$ cat src/rtl/motor_cmd_ramp.sv
// motor_cmd_ramp: command front-end for the dc_motor PWM block.
// Ramps the 3-bit psw code one duty level per STEP_TICKS.
// Holds OFF for DWELL_TICKS before any direction reversal.
// Drops straight to OFF while estop is asserted.
module motor_cmd_ramp #(
  parameter int unsigned STEP_TICKS  = 1000,
  parameter int unsigned DWELL_TICKS = 5000,
  parameter int unsigned CNT_W       = 16
) (
  input  logic       clk,
  input  logic       rst_n,
  input  logic       cmd_valid,
  output logic       cmd_ready,
  input  logic [1:0] cmd_level,
  input  logic       cmd_dir,
  input  logic       estop,
  output logic [2:0] psw,
  output logic       at_target
);

  typedef enum logic [2:0] {HOLD, RAMP_UP, RAMP_DOWN, DWELL, ESTOP} state_t;

  localparam logic [CNT_W-1:0] STEP_LAST  = CNT_W'(STEP_TICKS - 1);
  localparam logic [CNT_W-1:0] DWELL_LAST = CNT_W'(DWELL_TICKS - 1);

  state_t           state, state_n, want;
  logic [1:0]       cur_lvl, cur_lvl_n, tgt_lvl, tgt_lvl_n, step_lvl;
  logic             cur_dir, cur_dir_n, tgt_dir, tgt_dir_n;
  logic [CNT_W-1:0] timer, timer_n;
  logic             accept;

  // Where the motor must head next given the present level/direction and target.
  function automatic state_t decide(input logic [1:0] c_lvl, input logic c_dir,
                                    input logic [1:0] t_lvl, input logic t_dir);
    state_t s;
    if (t_lvl != 2'd0 && t_dir != c_dir) s = (c_lvl != 2'd0) ? RAMP_DOWN : DWELL;
    else if (t_lvl > c_lvl)              s = RAMP_UP;
    else if (t_lvl < c_lvl)              s = RAMP_DOWN;
    else                                 s = HOLD;
    return s;
  endfunction

  // Level/direction to dc_motor code; 111 is unreachable since reverse uses L-1.
  function automatic logic [2:0] encode(input logic [1:0] lvl, input logic dir);
    logic [2:0] code;
    if (lvl == 2'd0) code = 3'b000;
    else if (!dir)   code = {1'b0, lvl};
    else             code = {1'b1, lvl - 2'd1};
    return code;
  endfunction

  assign cmd_ready = rst_n & ~estop & (state != ESTOP);
  assign accept    = cmd_valid & cmd_ready;

  // Next-state, target load, ramp stepping and dwell timing.
  always_comb begin
    state_n   = state;
    cur_lvl_n = cur_lvl;
    cur_dir_n = cur_dir;
    tgt_lvl_n = tgt_lvl;
    tgt_dir_n = tgt_dir;
    timer_n   = timer;
    want      = HOLD;
    step_lvl  = cur_lvl;
    if (estop) begin
      state_n   = ESTOP;
      cur_lvl_n = 2'd0;
      timer_n   = '0;
    end else if (state == ESTOP) begin
      // Release: dwell at OFF with a zero target, ending in HOLD.
      tgt_lvl_n = 2'd0;
      timer_n   = '0;
      state_n   = DWELL;
    end else begin
      if (accept) begin
        tgt_lvl_n = cmd_level;
        tgt_dir_n = cmd_dir;
      end
      want = decide(cur_lvl, cur_dir, tgt_lvl_n, tgt_dir_n);
      if (state == DWELL) begin
        if (accept && want != DWELL) begin
          state_n = want;
          timer_n = '0;
        end else if (timer == DWELL_LAST) begin
          timer_n = '0;
          if (tgt_lvl_n == 2'd0) begin
            state_n = HOLD;
          end else begin
            cur_dir_n = tgt_dir_n;
            state_n   = RAMP_UP;
          end
        end else begin
          timer_n = timer + 1'b1;
        end
      end else begin
        state_n = want;
        if (want == RAMP_UP || want == RAMP_DOWN) begin
          if (state == HOLD) begin
            timer_n = '0;
          end else if (timer == STEP_LAST) begin
            // Step first, then re-decide from the new level in the same cycle.
            step_lvl  = (want == RAMP_UP) ? cur_lvl + 2'd1 : cur_lvl - 2'd1;
            cur_lvl_n = step_lvl;
            timer_n   = '0;
            state_n   = decide(step_lvl, cur_dir, tgt_lvl_n, tgt_dir_n);
          end else begin
            timer_n = timer + 1'b1;
          end
        end else if (want == DWELL) begin
          timer_n = '0;
        end
      end
    end
  end

  // State, timer and registered outputs.
  always_ff @(posedge clk) begin
    if (!rst_n) begin
      state     <= HOLD;
      cur_lvl   <= 2'd0;
      cur_dir   <= 1'b0;
      tgt_lvl   <= 2'd0;
      tgt_dir   <= 1'b0;
      timer     <= '0;
      psw       <= 3'b000;
      at_target <= 1'b0;
    end else begin
      state     <= state_n;
      cur_lvl   <= cur_lvl_n;
      cur_dir   <= cur_dir_n;
      tgt_lvl   <= tgt_lvl_n;
      tgt_dir   <= tgt_dir_n;
      timer     <= timer_n;
      psw       <= encode(cur_lvl_n, cur_dir_n);
      at_target <= (state_n == HOLD);
    end
  end

endmodule

$ cat config.mk
export PLATFORM = asap7
export DESIGN_NAME = motor_cmd_ramp
export DESIGN_NICKNAME = d
export VERILOG_FILES = /design/src/rtl/motor_cmd_ramp.sv
export SDC_FILE = /design/constraint.sdc
export NUM_CORES = 1
export LEC_CHECK = 0
export BUFFER_PORTS_ARGS = -buffer_cell BUFx2_ASAP7_75t_R
export CAP_MARGIN = 25
export CORE_UTILIZATION = 35
export CORNER = BC
export DETAILED_ROUTE_END_ITERATION = 12
export GPL_TIMING_DRIVEN = 0
export HOLD_SLACK_MARGIN = 2.0
export SLEW_MARGIN = 20
export SYNTH_ARGS = -nofsm -noshare
export SYNTH_HDL_FRONTEND = slang
export SYNTH_SLANG_ARGS = --single-unit
$ cat constraint.sdc
# times in ps, capacitances in fF
create_clock -name clk -period 530 [get_ports clk]
set_input_delay 53 -clock clk [delete_from_list [all_inputs] [get_ports clk]]
set_output_delay 53 -clock clk [all_outputs]
set_load 2 [all_outputs]
$ cat asap7_excerpts/config.mk
# Excerpt of asap7/config.mk
# The design's config.mk overrides what is set with ?=.
export DONT_USE_CELLS          = *x1p*_ASAP7* *xp*_ASAP7*
export DONT_USE_CELLS          += SDF* ICG*
export IO_PLACER_H             ?= M4
export IO_PLACER_V             ?= M5
export MIN_ROUTING_LAYER       ?= M2
export MIN_CLK_ROUTING_LAYER   ?= M4
export MAX_ROUTING_LAYER       ?= M7
$ cat asap7_excerpts/tech.lef
# Excerpt of asap7/lef/asap7_tech_1x_201209.lef
LAYER M2
  TYPE ROUTING ;
  DIRECTION HORIZONTAL ;
  WIDTH 0.018 ;
  PITCH 0.045 0.036 ;
END M2
LAYER M3
  TYPE ROUTING ;
  DIRECTION VERTICAL ;
  PITCH 0.036 ;
  WIDTH 0.018 ;
END M3
LAYER M4
  TYPE ROUTING ;
  DIRECTION HORIZONTAL ;
  PITCH 0.048 ;
  WIDTH 0.024 ;
END M4
LAYER M5
  TYPE ROUTING ;
  DIRECTION VERTICAL ;
  PITCH 0.048 ;
  WIDTH 0.024 ;
END M5
LAYER M6
  TYPE ROUTING ;
  DIRECTION HORIZONTAL ;
  PITCH 0.064 ;
  WIDTH 0.032 ;
END M6
LAYER M7
  TYPE ROUTING ;
  DIRECTION VERTICAL ;
  PITCH 0.064 ;
  WIDTH 0.032 ;
  TYPE ROUTING ;
  DIRECTION VERTICAL ;
END M7
# Excerpt of asap7/lef/asap7sc7p5t_28_R_1x_220121a.lef
SITE asap7sc7p5t
  CLASS CORE ;
  SIZE 0.054 BY 0.270 ;
END asap7sc7p5t
$ cat asap7_excerpts/setRC.tcl
# Excerpt of asap7/setRC.tcl
# kohm/um and fF/um, for estimates until the routed wires are extracted.
set_layer_rc -layer M2 -resistance 4.62311E-02 -capacitance 1.84542E-01
set_layer_rc -layer M3 -resistance 3.63251E-02 -capacitance 1.53955E-01
set_layer_rc -layer M4 -resistance 2.03083E-02 -capacitance 1.89434E-01
set_layer_rc -layer M5 -resistance 1.93005E-02 -capacitance 1.71593E-01
set_layer_rc -layer M6 -resistance 1.18619E-02 -capacitance 1.76146E-01
set_layer_rc -layer M7 -resistance 1.25311E-02 -capacitance 1.47030E-01
set_wire_rc -signal -resistance 3.23151E-02 -capacitance 1.73323E-01
set_wire_rc -clock -resistance 5.13971E-02 -capacitance 1.44549E-01
$ cat asap7_excerpts/cells.lib
/* Excerpt of the cell library that the flow read, with its values unchanged. It holds, for a
   selection of cell families, the type with the most total area after synthesis (run 1). It also
   covers part of the worst setup path after layout (run 1). Some of that path's arcs have their
   delay table, in full. Units and nominal conditions, the same in each file, are given once.
   Everything else is left out. */
/* asap7/lib/NLDM/asap7sc7p5t_AO_RVT_FF_nldm_211120.lib.gz */
library (asap7sc7p5t_AO_RVT_FF_nldm_211120) {
  delay_model : table_lookup;
  capacitive_load_unit (1,ff);
  leakage_power_unit : "1pW";
  time_unit : "1ps";
  voltage_unit : "1V";
  nom_temperature : 0;
  nom_voltage : 0.77;
  operating_conditions (PVT_0P77V_0C) {
    process : 1;
    temperature : 0;
    voltage : 0.77;
  }
  lu_table_template (delay_template_7x7_x1) {
    variable_1 : input_net_transition;
    variable_2 : total_output_net_capacitance;
  }
  cell (AO21x1_ASAP7_75t_R) {
    area : 0.08748;
    pin (Y) {
      direction : output;
      function : "(A1 * A2) + (B)";
      timing () {
        related_pin : "A2";
        timing_sense : positive_unate;
        timing_type : combinational;
        cell_fall (delay_template_7x7_x1) {
          index_1 ("5, 10, 20, 40, 80, 160, 320");
          index_2 ("0.72, 1.44, 2.88, 5.76, 11.52, 23.04, 46.08");
          values ( \
            "13.5205, 15.6911, 19.4653, 26.3651, 39.7711, 66.3741, 119.53", \
            "14.8948, 17.0571, 20.8193, 27.7271, 41.1169, 67.7302, 120.902", \
            "17.4909, 19.6835, 23.4778, 30.3877, 43.7983, 70.4115, 123.585", \
            "21.1703, 23.4258, 27.2584, 34.3194, 47.8001, 74.4034, 127.569", \
            "26.5069, 28.8672, 32.8303, 39.9146, 53.4545, 80.2446, 133.423", \
            "34.1768, 36.7735, 40.9373, 48.097, 61.5962, 88.3598, 141.811", \
            "45.7735, 48.6897, 53.2838, 60.7222, 74.4077, 100.927, 154.238" \
          );
        }
      }
    }
    pin (A1) {
      direction : input;
      capacitance : 0.620008;
      rise_capacitance : 0.620008;
      fall_capacitance : 0.611597;
    }
    pin (A2) {
      direction : input;
      capacitance : 0.634173;
      rise_capacitance : 0.634173;
      fall_capacitance : 0.634001;
    }
    pin (B) {
      direction : input;
      capacitance : 0.634463;
      rise_capacitance : 0.626818;
      fall_capacitance : 0.634463;
    }
  }
}
/* asap7/lib/NLDM/asap7sc7p5t_OA_RVT_FF_nldm_211120.lib.gz */
library (asap7sc7p5t_OA_RVT_FF_nldm_211120) {
  lu_table_template (delay_template_7x7_x1) {
    variable_1 : input_net_transition;
    variable_2 : total_output_net_capacitance;
  }
  cell (OA211x2_ASAP7_75t_R) {
    area : 0.11664;
    pin (Y) {
      direction : output;
      function : "(A1 * B * C) + (A2 * B * C)";
      timing () {
        related_pin : "A1";
        timing_sense : positive_unate;
        timing_type : combinational;
        cell_rise (delay_template_7x7_x1) {
          index_1 ("5, 10, 20, 40, 80, 160, 320");
          index_2 ("1.44, 2.88, 5.76, 11.52, 23.04, 46.08, 92.16");
          values ( \
            "19.359, 22.2435, 27.0076, 35.3296, 50.8627, 81.2559, 141.809", \
            "20.7787, 23.5675, 28.3545, 36.6793, 52.2151, 82.6145, 143.169", \
            "23.5121, 26.3686, 31.1376, 39.4683, 55.003, 85.4034, 145.958", \
            "28.0014, 30.8976, 35.7234, 44.0786, 59.5893, 89.9978, 150.557", \
            "33.9644, 36.8678, 41.6748, 50.0743, 65.5818, 96.2303, 156.845", \
            "41.4382, 44.5349, 49.4355, 57.8493, 73.4317, 103.985, 165.014", \
            "50.4811, 53.9209, 59.2136, 67.7377, 83.2293, 113.633, 174.25" \
          );
        }
      }
    }
    pin (A1) {
      direction : input;
      capacitance : 0.541166;
      rise_capacitance : 0.536639;
      fall_capacitance : 0.541166;
    }
    pin (A2) {
      direction : input;
      capacitance : 0.570419;
      rise_capacitance : 0.570067;
      fall_capacitance : 0.570419;
    }
    pin (B) {
      direction : input;
      capacitance : 0.437017;
      rise_capacitance : 0.437017;
      fall_capacitance : 0.430291;
    }
    pin (C) {
      direction : input;
      capacitance : 0.447261;
      rise_capacitance : 0.447261;
      fall_capacitance : 0.439142;
    }
  }
}
/* asap7/lib/NLDM/asap7sc7p5t_SIMPLE_RVT_FF_nldm_211120.lib.gz */
library (asap7sc7p5t_SIMPLE_RVT_FF_nldm_250407) {
  cell (AND2x2_ASAP7_75t_R) {
    area : 0.08748;
    cell_leakage_power : 91.3895;
    leakage_power () {
      value : 91.3895;
    }
    pin (Y) {
      direction : output;
      function : "(A * B)";
    }
    pin (A) {
      direction : input;
      capacitance : 0.565527;
      rise_capacitance : 0.565527;
      fall_capacitance : 0.554236;
    }
    pin (B) {
      direction : input;
      capacitance : 0.577011;
      rise_capacitance : 0.576139;
      fall_capacitance : 0.577011;
    }
  }
  cell (NAND2x1_ASAP7_75t_R) {
    area : 0.08748;
    cell_leakage_power : 73.0228;
    leakage_power () {
      value : 73.0228;
    }
    pin (Y) {
      direction : output;
      function : "(!A) + (!B)";
    }
    pin (A) {
      direction : input;
      capacitance : 1.07898;
      rise_capacitance : 1.07898;
      fall_capacitance : 1.04531;
    }
    pin (B) {
      direction : input;
      capacitance : 1.08055;
      rise_capacitance : 1.07894;
      fall_capacitance : 1.08055;
    }
  }
}
/* asap7/lib/NLDM/asap7sc7p5t_SEQ_RVT_FF_nldm_220123.lib */
library (asap7sc7p5t_SEQ_RVT_FF_nldm_220123) {
  lu_table_template (delay_template_7x7) {
    variable_1 : input_net_transition;
    variable_2 : total_output_net_capacitance;
  }
  cell (DFFHQNx1_ASAP7_75t_R) {
    area : 0.2916;
    leakage_power () {
      value : 150.698;
    }
    pin (QN) {
      direction : output;
      function : "IQN";
      timing () {
        related_pin : "CLK";
        timing_sense : non_unate;
        timing_type : rising_edge;
        cell_rise (delay_template_7x7) {
          index_1 ("5, 10, 20, 40, 80, 160, 320");
          index_2 ("0.72, 1.44, 2.88, 5.76, 11.52, 23.04, 46.08");
          values ( \
            "33.7549, 37.0862, 42.5329, 51.6495, 67.6078, 98.0141, 158.312", \
            "35.3278, 38.6193, 44.0722, 53.2093, 69.1807, 99.5755, 159.863", \
            "37.8917, 41.225, 46.6707, 55.7888, 71.7458, 102.15, 162.447", \
            "41.5975, 44.9369, 50.3807, 59.4977, 75.4545, 105.863, 166.15", \
            "46.4214, 49.7606, 55.2055, 64.3239, 80.2705, 110.691, 170.977", \
            "52.6827, 56.0193, 61.4665, 70.5944, 86.5556, 116.977, 177.287", \
            "60.1412, 63.481, 68.9239, 78.0464, 94.0076, 124.42, 184.711" \
          );
        }
      }
    }
    pin (CLK) {
      direction : input;
      capacitance : 0.52201;
      rise_capacitance : 0.517449;
      fall_capacitance : 0.52201;
    }
    pin (D) {
      direction : input;
      capacitance : 0.62135;
      rise_capacitance : 0.62135;
      fall_capacitance : 0.619256;
    }
    ff (IQN,IQNN) {
      clocked_on : "CLK";
      next_state : "!D";
    }
  }
}
=== Use of the excerpt's cells after synthesis (run 1) ===
{| class="wikitable"
|+ Cells by type
! cell type !! count !! area of all instances (µm²)
|-
| DFFHQNx1 || 29 || 8.456
|-
| AND2x2 || 18 || 1.575
|-
| NAND2x1 || 16 || 1.400
|-
| AO21x1 || 12 || 1.050
|-
| OA211x2 || 7 || 0.816
|-
| other types (41) || 161 || 17.350
|-
| all cells || 243 || 30.647
|}

=== Slew, load and delay along the final worst setup path (run 1) ===
With extracted wires. A load is pins plus wire; the timer also models wire resistance, so a delay can differ from the table's value at that load.

* Path type: flip-flop to flip-flop
* Clock arrival at the launching flip-flop: 35.2 ps

{| class="wikitable"
|+ Arc by arc
! cell type !! timing arc !! edge in and out !! wire delay to the input (ps) !! slew at the input (ps) !! load capacitance (fF) !! cell delay (ps)
|-
| DFFHQNx1 || CLK->QN || rise->rise || 0.0 || 19.4 || 1.35 || 40.6
|-
| BUFx6f || A->Y || rise->rise || 0.0 || 16.6 || 7.08 || 16.5
|-
| AND2x4 || A->Y || rise->rise || 0.5 || 11.2 || 2.34 || 14.8
|-
| AO211x2 || A2->Y || rise->rise || 0.2 || 8.2 || 8.68 || 30.7
|-
| INVx5 || A->Y || rise->fall || 3.1 || 34.6 || 7.69 || 11.9
|-
| OA211x2 || C->Y || fall->fall || 0.7 || 16.8 || 1.92 || 31.8
|-
| OR5x1 || C->Y || fall->fall || 0.2 || 12.5 || 1.93 || 36.0
|-
| AO21x1 || A2->Y || fall->fall || 0.2 || 18.3 || 3.67 || 24.7
|-
| NAND2x2 || A->Y || fall->rise || 0.4 || 22.2 || 2.63 || 14.7
|-
| OA211x2 || A1->Y || rise->rise || 0.2 || 16.1 || 1.37 || 22.3
|-
| BUFx6f || A->Y || rise->rise || 0.1 || 9.8 || 6.64 || 14.4
|-
| BUFx6f || A->Y || rise->rise || 0.9 || 10.9 || 8.02 || 15.4
|-
| OA21x2 || B->Y || rise->rise || 1.2 || 12.5 || 0.66 || 16.2
|}

* Data arrival time: 333.0 ps
* Data required time: 558.6 ps
* Setup slack: 225.6 ps

==> results of run 1 <==
[report_power, final]
part	switching [mW]	internal, mW
combinational	0.0160	0.0129
clock	0.0280	0.0196
sequential	0.000710	0.0832
[cell usage after synthesis (2+ instances only)]
cell type and instances:
AOI211x1 5, BUFx6f 6, OR3x2 3, AOI22x1 2, AO211x2 2, OA21x2 10, AND4x1 7, AO32x1 2
NOR2x1 11, XNOR2x2 5, AOI21x1 5, OR5x1 4, OR3x1 9, BUFx2 2, AND2x4 3, INVx1 22
AND3x4 2, OA211x2 7, AO21x1 12, DFFHQNx1 29, NAND2x1 16, AND2x2 18, OR4x1 3, OAI21x1 8
AND3x1 16, OR2x2 7, XNOR2x1 4, AND5x1 5
[cell usage in the layout, fill, tap and decap left out, drive strengths merged, types with 10 or more instances in the layout]
master	n
DFFHQN	29
BUF	26
INV	24
AND2	21
AND3	19
NAND2	17
AO21	12
NOR2	12
OR3	12
OA21	10
[per-stage QoR]
step | area [sq um] | power, mW
floorplan | 30.65 | 0.1116
finish | 33.91 | 0.1605
global placement | 33.36 | 0.1162
detailed placement | 33.36 | 0.1162
CTS | 33.91 | 0.1624
global route | 33.91 | 0.1656
[cell families after synthesis]
| kind of cell | after synthesis | synth area share [%] |
|---|---|---|
| flip-flops | 29 | 27.59 |
| buffers and inverters | 33 | 7.326 |
| XOR/XNOR | 11 | 5.994 |
| AND/OR/NAND/NOR | 112 | 36.01 |
| AO/OA/AOI/OAI | 58 | 23.07 |
[sequential cells by signal, indices dropped and copies added, names as in the netlist]
name,flops
at_target,1
cur_dir,1
cur_lvl,2
psw,3
state,3
tgt_dir,1
tgt_lvl,2
timer,16
[critical path: stages (launching register included)]
cell	delay, ps
DFFHQNx1	41
BUFx6f	16
AND2x4	15
AO211x2	31
INVx5	12
OA211x2	32
OR5x1	36
AO21x1	25
NAND2x2	15
OA211x2	22
BUFx6f	14
BUFx6f	15
OA21x2	16
[routing by layer]
metal	share of wire, %	wire (um)	vias up
M1	-	-	889
M2	39	220	1171
M3	54	300	71
M4	5.4	30	10
M5	1.6	9	0
M6	0	0	0
M7	0	0	-
[worst max-delay path by stage]
stage                                   to  slack [ps]  cells after the start
floorplan           timer[15]$_SDFFE_PP0P_         237                     11
global placement     timer[1]$_SDFFE_PP0P_         207                     12
detailed placement   timer[1]$_SDFFE_PP0P_         207                     12
CTS                  timer[1]$_SDFFE_PP0P_         226                     12
global route         timer[1]$_SDFFE_PP0P_         217                     12
finish               timer[1]$_SDFFE_PP0P_         226                     12
[final cells by class]
class | instances | area (sq um) | share of cell area, %
Inverter | 24 | 1.123 | 3.310
Clock buffer | 7 | 0.5540 | 1.634
Buffer | 9 | 1.123 | 3.310
Sequential cell | 29 | 8.456 | 24.94
Tap cell | 68 | 1.983 | 5.847
Multi-Input combinational cell | 181 | 19.95 | 58.81
Timing Repair Buffer | 10 | 0.7290 | 2.150
==> flow_metrics.py, run 1 <==
metrics = {
    "setup_path": {
        "r2r_cells": 12,
        "start_kind": "flop",
        "critical_path_required_ps": 559,
        "path_max_fanout": 10,
        "rrSetupSlack_ps": 226,
        "arrival_ps": 333,
        "startpoint": "state[0]$_SDFF_PN0_",
        "crit_type": "reg -> reg",
        "r2r_end": "timer[1]$_SDFFE_PP0P_",
        "r2r_start": "state[0]$_SDFF_PN0_",
        "crit_path_end_kind": "flop",
    },
    "timing": {
        "tightest_slew_ps": 45.60,
        "hold_violations": 0,
        "fin_crit_sh_pct": 57.43,
        "hold_slack_ps": 32.25,
        "rsz0062_at_grt": "no",
        "max_freq_mhz": 3285,
        "finClkSkew_ps": 3.031,
        "slew_headroom_pct": 85.75,
        "finalWorstSetupSlack_ps": 225.6,
        "slew_violations": 0,
        "fin_setup_tns_ps": 0,
        "min_period_ps": 304.4,
        "setup_viol": 0,
    },
    "cts": {
        "clk_latency_ps": 36,
        "post-cts-setup-buffer-count": 0,
        "cts-hold-fix-buffers": 0,
        "clkSinkCount": 29,
        "ctsRootBufferMaster": "BUFx2",
        "clk_path_buf_depth": 2,
        "tritoncts": "built",
        "htree_levels": 2,
        "ctsResizeCount": 0,
        "cts.clk_slew.worst_paths_ps": 19,
        "numCtsBuffers": 5,
    },
    "detailed_routing": {
        "wirelength_um": 560,
        "ant_nets": 0,
        "via_count": 2141,
        "dr.pass1.iters": 3,
        "drc": 0,
        "drtIter0Drc": 29,
        "via_per_inst": 6.527,
        "wl_per_cell_um": 1.707,
    },
    "layout": {
        "nNetsFinal": 267,
        "instances_no_fill": 328,
        "diodes": 0,
        "fill_cells": 429,
        "drive_gt1_share_pct": 36.15,
        "final_core_util_pct": 39.77,
        "synthToLayoutAreaGrowth_pct": 10.66,
    },
    "synth": {
        "synthTopCellsByArea": "DFFHQNx1, AND2x2, AND3x1",
        "netlist.area_leader.share_pct": 27.59,
        "synth_area_sq_um": 30.65,
        "synth_area_per_cell_sq_um": 0.1261,
        "async_flop_share_pct": 0,
        "yosysTopAreaCell": "DFFHQNx1",
        "ys_warn_count": 1,
        "synth_ff_type": "DFFHQNx1",
        "seq_area_frac_synth_pct": 27.59,
        "synth_cell_type_count": 46,
        "syn_nets": 250,
        "netlist_instances": 243,
        "ys_ff_latch": 29,
    },
    "pwr": {
        "p_leak_nw": 22.44,
        "irDropWorstVdd_v": 0.0009463,
        "powerDensity_nw_per_um2": 4732,
    },
    "die": {
        "start_util_pct": 35.94,
        "core_sq_um": 85.26,
        "fp.dieH_um": 11.36,
        "io_pins": 12,
        "die_w_um": 11.36,
        "die-area_sq_um": 129.0,
        "row_count": 34,
    },
    "placed_design": {
        "dp_hpwl_um": 441.1,
        "placed_cells": 321,
        "numPortBuffers": 10,
        "post-place-ws_ps": 207.2,
        "gp_congestion": 0.5366,
    },
    "grt": {
        "overflow": 0,
        "top_usage_layer": "M3",
        "grt_first_pass_wirelength_um": 943,
        "grt_pass1_vias": 2114,
        "grt_max_degree": 11,
        "grt_use_total_pct": 5.645,
        "grt_util_m2_pct": 11.87,
        "gr-usage-m4_pct": 1.821,
        "grt_use_m3_pct": 12.55,
    },
    "worst_hold_path": {
        "min_delay_path_depth": 2,
        "hp-start": "estop",
        "hold_path.class": "in -> reg",
        "hold-path-endpoint": "state[1]$_SDFF_PN0_",
    },
    "run": {
        "maxCapViolCount": 0,
    },
    "run_status": {
        "outcome": "complete, no violations",
    },
}
No activity file was read; power rests on OpenSTA's default activity.
==> inputs of run 2 (changes only) <==
==> constraint.sdc (replaced) <==
# times in ps, capacitances in fF
create_clock -name clk -period 260 [get_ports clk]
set_input_delay 26 -clock clk [delete_from_list [all_inputs] [get_ports clk]]
set_output_delay 26 -clock clk [all_outputs]
set_load 2 [all_outputs]
==> run 2 against run 1 <==
Net effect:
- the run now ends with negative setup slack unresolved
- maximum frequency increased by 6.6%
- via count grew 7.5%
- power rose by 130%
- first-iteration DRC count grew to 2.7 times the previous value
- combinational power rose to 2.5 times the previous value
- hold slack worse by 28 ps
- final cell count increased by 7.0%
- clock power rose to 2.8 times the previous value
- sequential share of layout area shrank 2.0 points
- final area grew 8.9%
- global-route usage up 0.27 points
==> flow_metrics.py, run 2 (synthesis gave the netlist of run 1 again) <==
metrics = {
    "die": {
        "start_util_pct": 35.94,
        "fp.dieH_um": 11.36,
        "io_pins": 12,
        "die_w_um": 11.36,
        "row_count": 34,
        "die-area_sq_um": 129.0,
        "core_sq_um": 85.26,
    },
    "layout": {
        "final_common_cell": "DFFHQNx1",
        "final_cell_mix": "DFFHQNx1, INVx1, BUFx3, BUFx2, NAND2x1",
        "postLayoutCellArea_sq_um": 36.95,
        "final_core_util_pct": 43.33,
        "multiInputGateArea_sq_um": 20.60,
        "synthToLayoutAreaGrowth_pct": 20.55,
        "instances_no_fill": 351,
        "largest_reg_flops": 16,
        "regMostFlops": "timer",
        "reg.largest.list": "timer (16), psw (3), state (3)",
        "diodes": 0,
        "nNetsFinal": 289,
        "register_area_sq_um": 8.456,
        "drive_gt1_share_pct": 44.17,
        "fill_cells": 433,
    },
    "placed_design": {
        "post-place-ws_ps": -43.75,
        "numPortBuffers": 10,
        "dpl-instance-area_sq_um": 33.91,
        "gp_congestion": 0.5614,
        "placed_cells": 321,
        "dp_hpwl_um": 450.2,
    },
    "setup_path": {
        "start_kind": "flop",
        "crit_type": "reg -> reg",
        "startpoint": "state[1]$_SDFF_PN0_",
        "r2r_start": "state[1]$_SDFF_PN0_",
        "crit_path_end_kind": "flop",
        "arrival_ps": 315,
        "path_max_fanout": 7,
        "r2r_end": "timer[8]$_SDFFE_PP0P_",
        "r2r_cells": 11,
        "rrSetupSlack_ps": -26,
        "critical_path_required_ps": 290,
    },
    "worst_hold_path": {
        "hold_path.class": "in -> reg",
        "hp-start": "rst_n",
        "min_delay_path_depth": 2,
        "hold-path-endpoint": "tgt_dir$_SDFFE_PN0P_",
    },
    "cts": {
        "tritoncts": "built",
        "cts.clk_slew.worst_paths_ps": 22,
        "clkSinkCount": 29,
        "clk_path_buf_depth": 2,
        "htree_levels": 2,
        "numCtsBuffers": 5,
        "ctsRootBufferMaster": "BUFx2",
        "clk_latency_ps": 38,
    },
    "timing": {
        "slew_headroom_pct": 85.66,
        "tightest_slew_ps": 45.88,
        "max_freq_mhz": 3501,
        "min_period_ps": 285.7,
        "finalWorstSetupSlack_ps": -25.66,
        "fin_crit_sh_pct": 109.9,
        "setup_viol": 24,
        "finClkSkew_ps": 3.011,
        "rsz0062_at_grt": "yes",
        "slew_violations": 0,
        "hold_violations": 0,
    },
    "run_status": {
        "outcome": "finished, violations left",
        "violations": "negative setup slack",
    },
    "detailed_routing": {
        "wl_per_cell_um": 1.709,
        "via_per_inst": 6.558,
        "via_count": 2302,
        "dr.pass1.iters": 3,
        "wirelength_um": 600,
        "m4_length_um": 34,
        "drtIter0Drc": 79,
        "ant_nets": 0,
        "drt-m2-wl_um": 233,
        "m3_length_um": 323,
        "drc": 0,
    },
    "pwr": {
        "powerDensity_nw_per_um2": 10210,
        "p_leak_nw": 25.89,
        "irDropWorstVdd_v": 0.002341,
    },
    "run": {
        "maxCapViolCount": 0,
    },
    "grt": {
        "grt_first_pass_wirelength_um": 970,
        "grt_pass1_vias": 2195,
        "grt_max_degree": 11,
        "overflow": 0,
        "grt_use_total_pct": 5.911,
    },
}
-- run 2: cell count changes in the layout (fill, tap and decap cells not counted), sizes merged --
| cell | delta |
|---|---|
| BUF | +23 |
-- run 2: area by class of cell --
cell class	instances	area share, %
Multi-Input combinational cell	181	55.76
Sequential cell	29	22.89
Timing Repair Buffer	36	8.879
Tap cell	68	5.367
Inverter	24	3.078
Clock buffer	8	2.249
Buffer	5	1.776
-- run 2: how the worst max path moves through the flow --
| stage | to | cells past startpoint |
|---|---|---|
| detailed placement | timer[15]$_SDFFE_PP0P_ | 12 |
| global placement | timer[15]$_SDFFE_PP0P_ | 12 |
| finish | timer[8]$_SDFFE_PP0P_ | 11 |
| global route | timer[8]$_SDFFE_PP0P_ | 11 |
| CTS | timer[15]$_SDFFE_PP0P_ | 12 |
| floorplan | timer[15]$_SDFFE_PP0P_ | 12 |
-- run 2: repair_timing --
item	CTS	global route
setup buffers	15	9
hold buffers	0	1
gates resized for setup	5	6
endpoints found under the hold margin	0	1
setup endpoints to repair	24	25
cloned	0	1
pin swaps	21	16
-- run 2: critical path, stage by stage, from the launching register on --
cell and delay, ps:
DFFHQNx1 43, AND2x4 17, AO211x2 29, INVx5 9, BUFx6f 14, AND3x4 21, OR5x1 38, AO21x2 26
NAND2x2 9, OA211x2 32, BUFx3 18, AND3x1 17
-- run 2: per-stage QoR --
step | power [mW] | setup TNS [ps] | hold WS, ps
2_1_floorplan | 0.2296 | -314.3 | 26.23
3_3_place_gp | 0.2391 | -720.6 | 44.69
3_5_place_dp | 0.2392 | -723.6 | 45.17
4_1_cts | 0.3724 | -514.1 | 2.999
5_1_grt | 0.3855 | -609.5 | 3.555
6_report | 0.3771 | -451.6 | 4.617
-- run 2: metal layers --
layer	track usage, %	up-vias	share of wire [%]
M7	0	-	0
M6	0	0	0
M5	1.291	0	1.3
M4	1.821	13	5.7
M3	12.99	89	54
M2	12.38	1266	39
M1	-	934	-
-- run 2: report_power, final --
group          internal (mW)  switching [mW]
Clock                 0.0701          0.0631
Sequential             0.169         0.00139
Combinational         0.0363          0.0368
Total                  0.276           0.101
==> inputs of run 3 (changes only) <==
--- a/config.mk
+++ b/config.mk
@@ -7,11 +7,14 @@
 export LEC_CHECK = 0
 export BUFFER_PORTS_ARGS = -buffer_cell BUFx2_ASAP7_75t_R
 export CAP_MARGIN = 25
+export CELL_PAD_IN_SITES_DETAIL_PLACEMENT = 0
+export CELL_PAD_IN_SITES_GLOBAL_PLACEMENT = 2
 export CORE_UTILIZATION = 35
 export CORNER = BC
 export DETAILED_ROUTE_END_ITERATION = 12
 export GPL_TIMING_DRIVEN = 0
 export HOLD_SLACK_MARGIN = 2.0
+export PLACE_DENSITY_LB_ADDON = 0.1
 export SLEW_MARGIN = 20
 export SYNTH_ARGS = -nofsm -noshare
 export SYNTH_HDL_FRONTEND = slang
==> run 3 against run 2 <==
Net effect:
- the run still ends with negative setup slack unresolved
- maximum frequency is 2.4% higher
- clock skew is 0.53 ps higher
- sequential power hardly changed
- clock power is 18% higher
- worst setup slack better by 6.7 ps
- critical path type unchanged
- largest cell class unchanged
- highest routed layer unchanged
==> flow_metrics.py, run 3 (synthesis gave the netlist of run 1 again) <==
metrics = {
    "placed_design": {
        "dpl-instance-area_sq_um": 33.91,
        "placed_cells": 321,
        "numPortBuffers": 10,
        "gp_congestion": 0.5625,
        "post-place-ws_ps": -47.45,
        "dp_hpwl_um": 457.7,
    },
    "cts": {
        "cts.clk_slew.worst_paths_ps": 23,
        "clk_path_buf_depth": 2,
        "htree_levels": 2,
        "numCtsBuffers": 5,
        "clkSinkCount": 29,
        "ctsRootBufferMaster": "BUFx2",
        "tritoncts": "built",
        "clk_latency_ps": 39,
    },
    "die": {
        "start_util_pct": 35.94,
        "fp.dieH_um": 11.36,
        "die-area_sq_um": 129.0,
        "io_pins": 12,
        "core_sq_um": 85.26,
        "die_w_um": 11.36,
        "row_count": 34,
    },
    "layout": {
        "diodes": 0,
        "instances_no_fill": 344,
        "synthToLayoutAreaGrowth_pct": 18.55,
        "final_common_cell": "DFFHQNx1",
        "final_cell_mix": "DFFHQNx1, INVx1, BUFx2, NAND2x1, AND3x1",
        "postLayoutCellArea_sq_um": 36.33,
        "regMostFlops": "timer",
        "largest_reg_flops": 16,
        "nNetsFinal": 282,
        "fill_cells": 447,
        "drive_gt1_share_pct": 42.03,
        "reg.largest.list": "timer (16), psw (3), state (3)",
        "final_core_util_pct": 42.61,
    },
    "timing": {
        "max_freq_mhz": 3585,
        "rsz0062_at_grt": "yes",
        "slew_violations": 0,
        "fin_setup_tns_ps": -346.5,
        "min_period_ps": 278.9,
        "finClkSkew_ps": 3.536,
        "slew_headroom_pct": 86.53,
        "finalWorstSetupSlack_ps": -18.94,
        "tightest_slew_ps": 43.09,
        "hold_slack_ps": 4.065,
        "hold_violations": 0,
        "fin_crit_sh_pct": 107.3,
        "setup_viol": 23,
    },
    "run_status": {
        "outcome": "finished, violations left",
        "violations": "negative setup slack",
    },
    "detailed_routing": {
        "dr.pass1.iters": 2,
        "ant_nets": 0,
        "drt-m2-wl_um": 293,
        "wirelength_um": 610,
        "via_per_inst": 6.564,
        "wl_per_cell_um": 1.773,
        "drtIter0Drc": 46,
        "via_count": 2258,
        "drc": 0,
        "m4_length_um": 40,
        "m3_length_um": 261,
    },
    "grt": {
        "grt_first_pass_wirelength_um": 950,
        "overflow": 0,
        "grt_max_degree": 11,
        "grt_use_total_pct": 5.933,
        "grt_pass1_vias": 1908,
    },
    "pwr": {
        "seqPwrFrac_pct": 43.2,
        "finalPower_mw": 0.3951,
        "p_int_mw": 0.2891,
        "swShare_pct": 26.82,
        "irDropWorstVdd_v": 0.002467,
        "p_clk_share_pct": 39.7,
        "switchingPower_mw": 0.1060,
        "p_leak_nw": 25.41,
        "combPwrFrac_pct": 17.1,
        "powerDensity_nw_per_um2": 10870,
    },
    "setup_path": {
        "path_max_fanout": 8,
        "crit_type": "reg -> reg",
        "crit_path_end_kind": "flop",
        "start_kind": "flop",
        "critical_path_required_ps": 292,
        "arrival_ps": 311,
    },
    "worst_hold_path": {
        "hold_path.class": "in -> reg",
    },
    "run": {
        "maxCapViolCount": 0,
    },
}
-- run 3: worst max-delay path, cell delays in order, from the launching register on --
cell and delay (ps):
DFFHQNx1 42, AND2x4 19, AO211x2 25, INVx5 13, AO221x1 29, AOI21x1 20
OR2x2 23, AO21x1 17, AOI22x1 11, OA211x2 30, BUFx12f 17, OA21x2 16
-- run 3: final cells by class --
class                   count  area, sq um  share of cell area, %
plain buffers               6       0.8019                  2.207
flip-flops and latches     29        8.456                  23.27
multi-input cells         181        20.47                  56.34
well taps                  68        1.983                  5.457
inverters                  24        1.152                  3.170
clock inverters             1      0.07290                 0.2006
repair buffers             28        2.479                  6.822
clock buffers               7       0.9185                  2.528
-- run 3: routing by layer --
metal | GRT usage [%] | share of wire (%) | vias to the layer above
M7 | 0 | 0 | -
M6 | 0 | 0 | 0
M5 | 1.755 | 2.3 | 0
M4 | 1.565 | 6.6 | 11
M3 | 10.21 | 43 | 81
M2 | 15.59 | 48 | 1244
M1 | - | - | 922
-- run 3: path summary, 6_finish.rpt --
kind | start | to | slack, ps | cells past startpoint
min reg2reg | timer[13]$_SDFFE_PP0P_ | timer[13]$_SDFFE_PP0P_ | 48 | 2
min | estop | state[1]$_SDFF_PN0_ | 4 | 2
max | state[1]$_SDFF_PN0_ | timer[1]$_SDFFE_PP0P_ | -19 | 11
max reg2reg | state[1]$_SDFF_PN0_ | timer[1]$_SDFFE_PP0P_ | -19 | 11
-- run 3: power by group through the flow --
stage               sequential [mW]  combinational (mW)  clock (mW)
floorplan                     0.178              0.0519           0
global placement              0.178              0.0624           0
detailed placement            0.178              0.0620           0
CTS                           0.171              0.0651       0.158
global route                  0.171              0.0703       0.164
finish                        0.171              0.0675       0.157
-- run 3: timing repair --
action | 4_1_cts | 5_1_grt
gates resized for setup | 3 | 5
pin swaps | 17 | 11
setup buffers | 11 | 6
endpoints found under the setup margin | 24 | 24
cloned | 0 | 1
hold buffers | 0 | 0
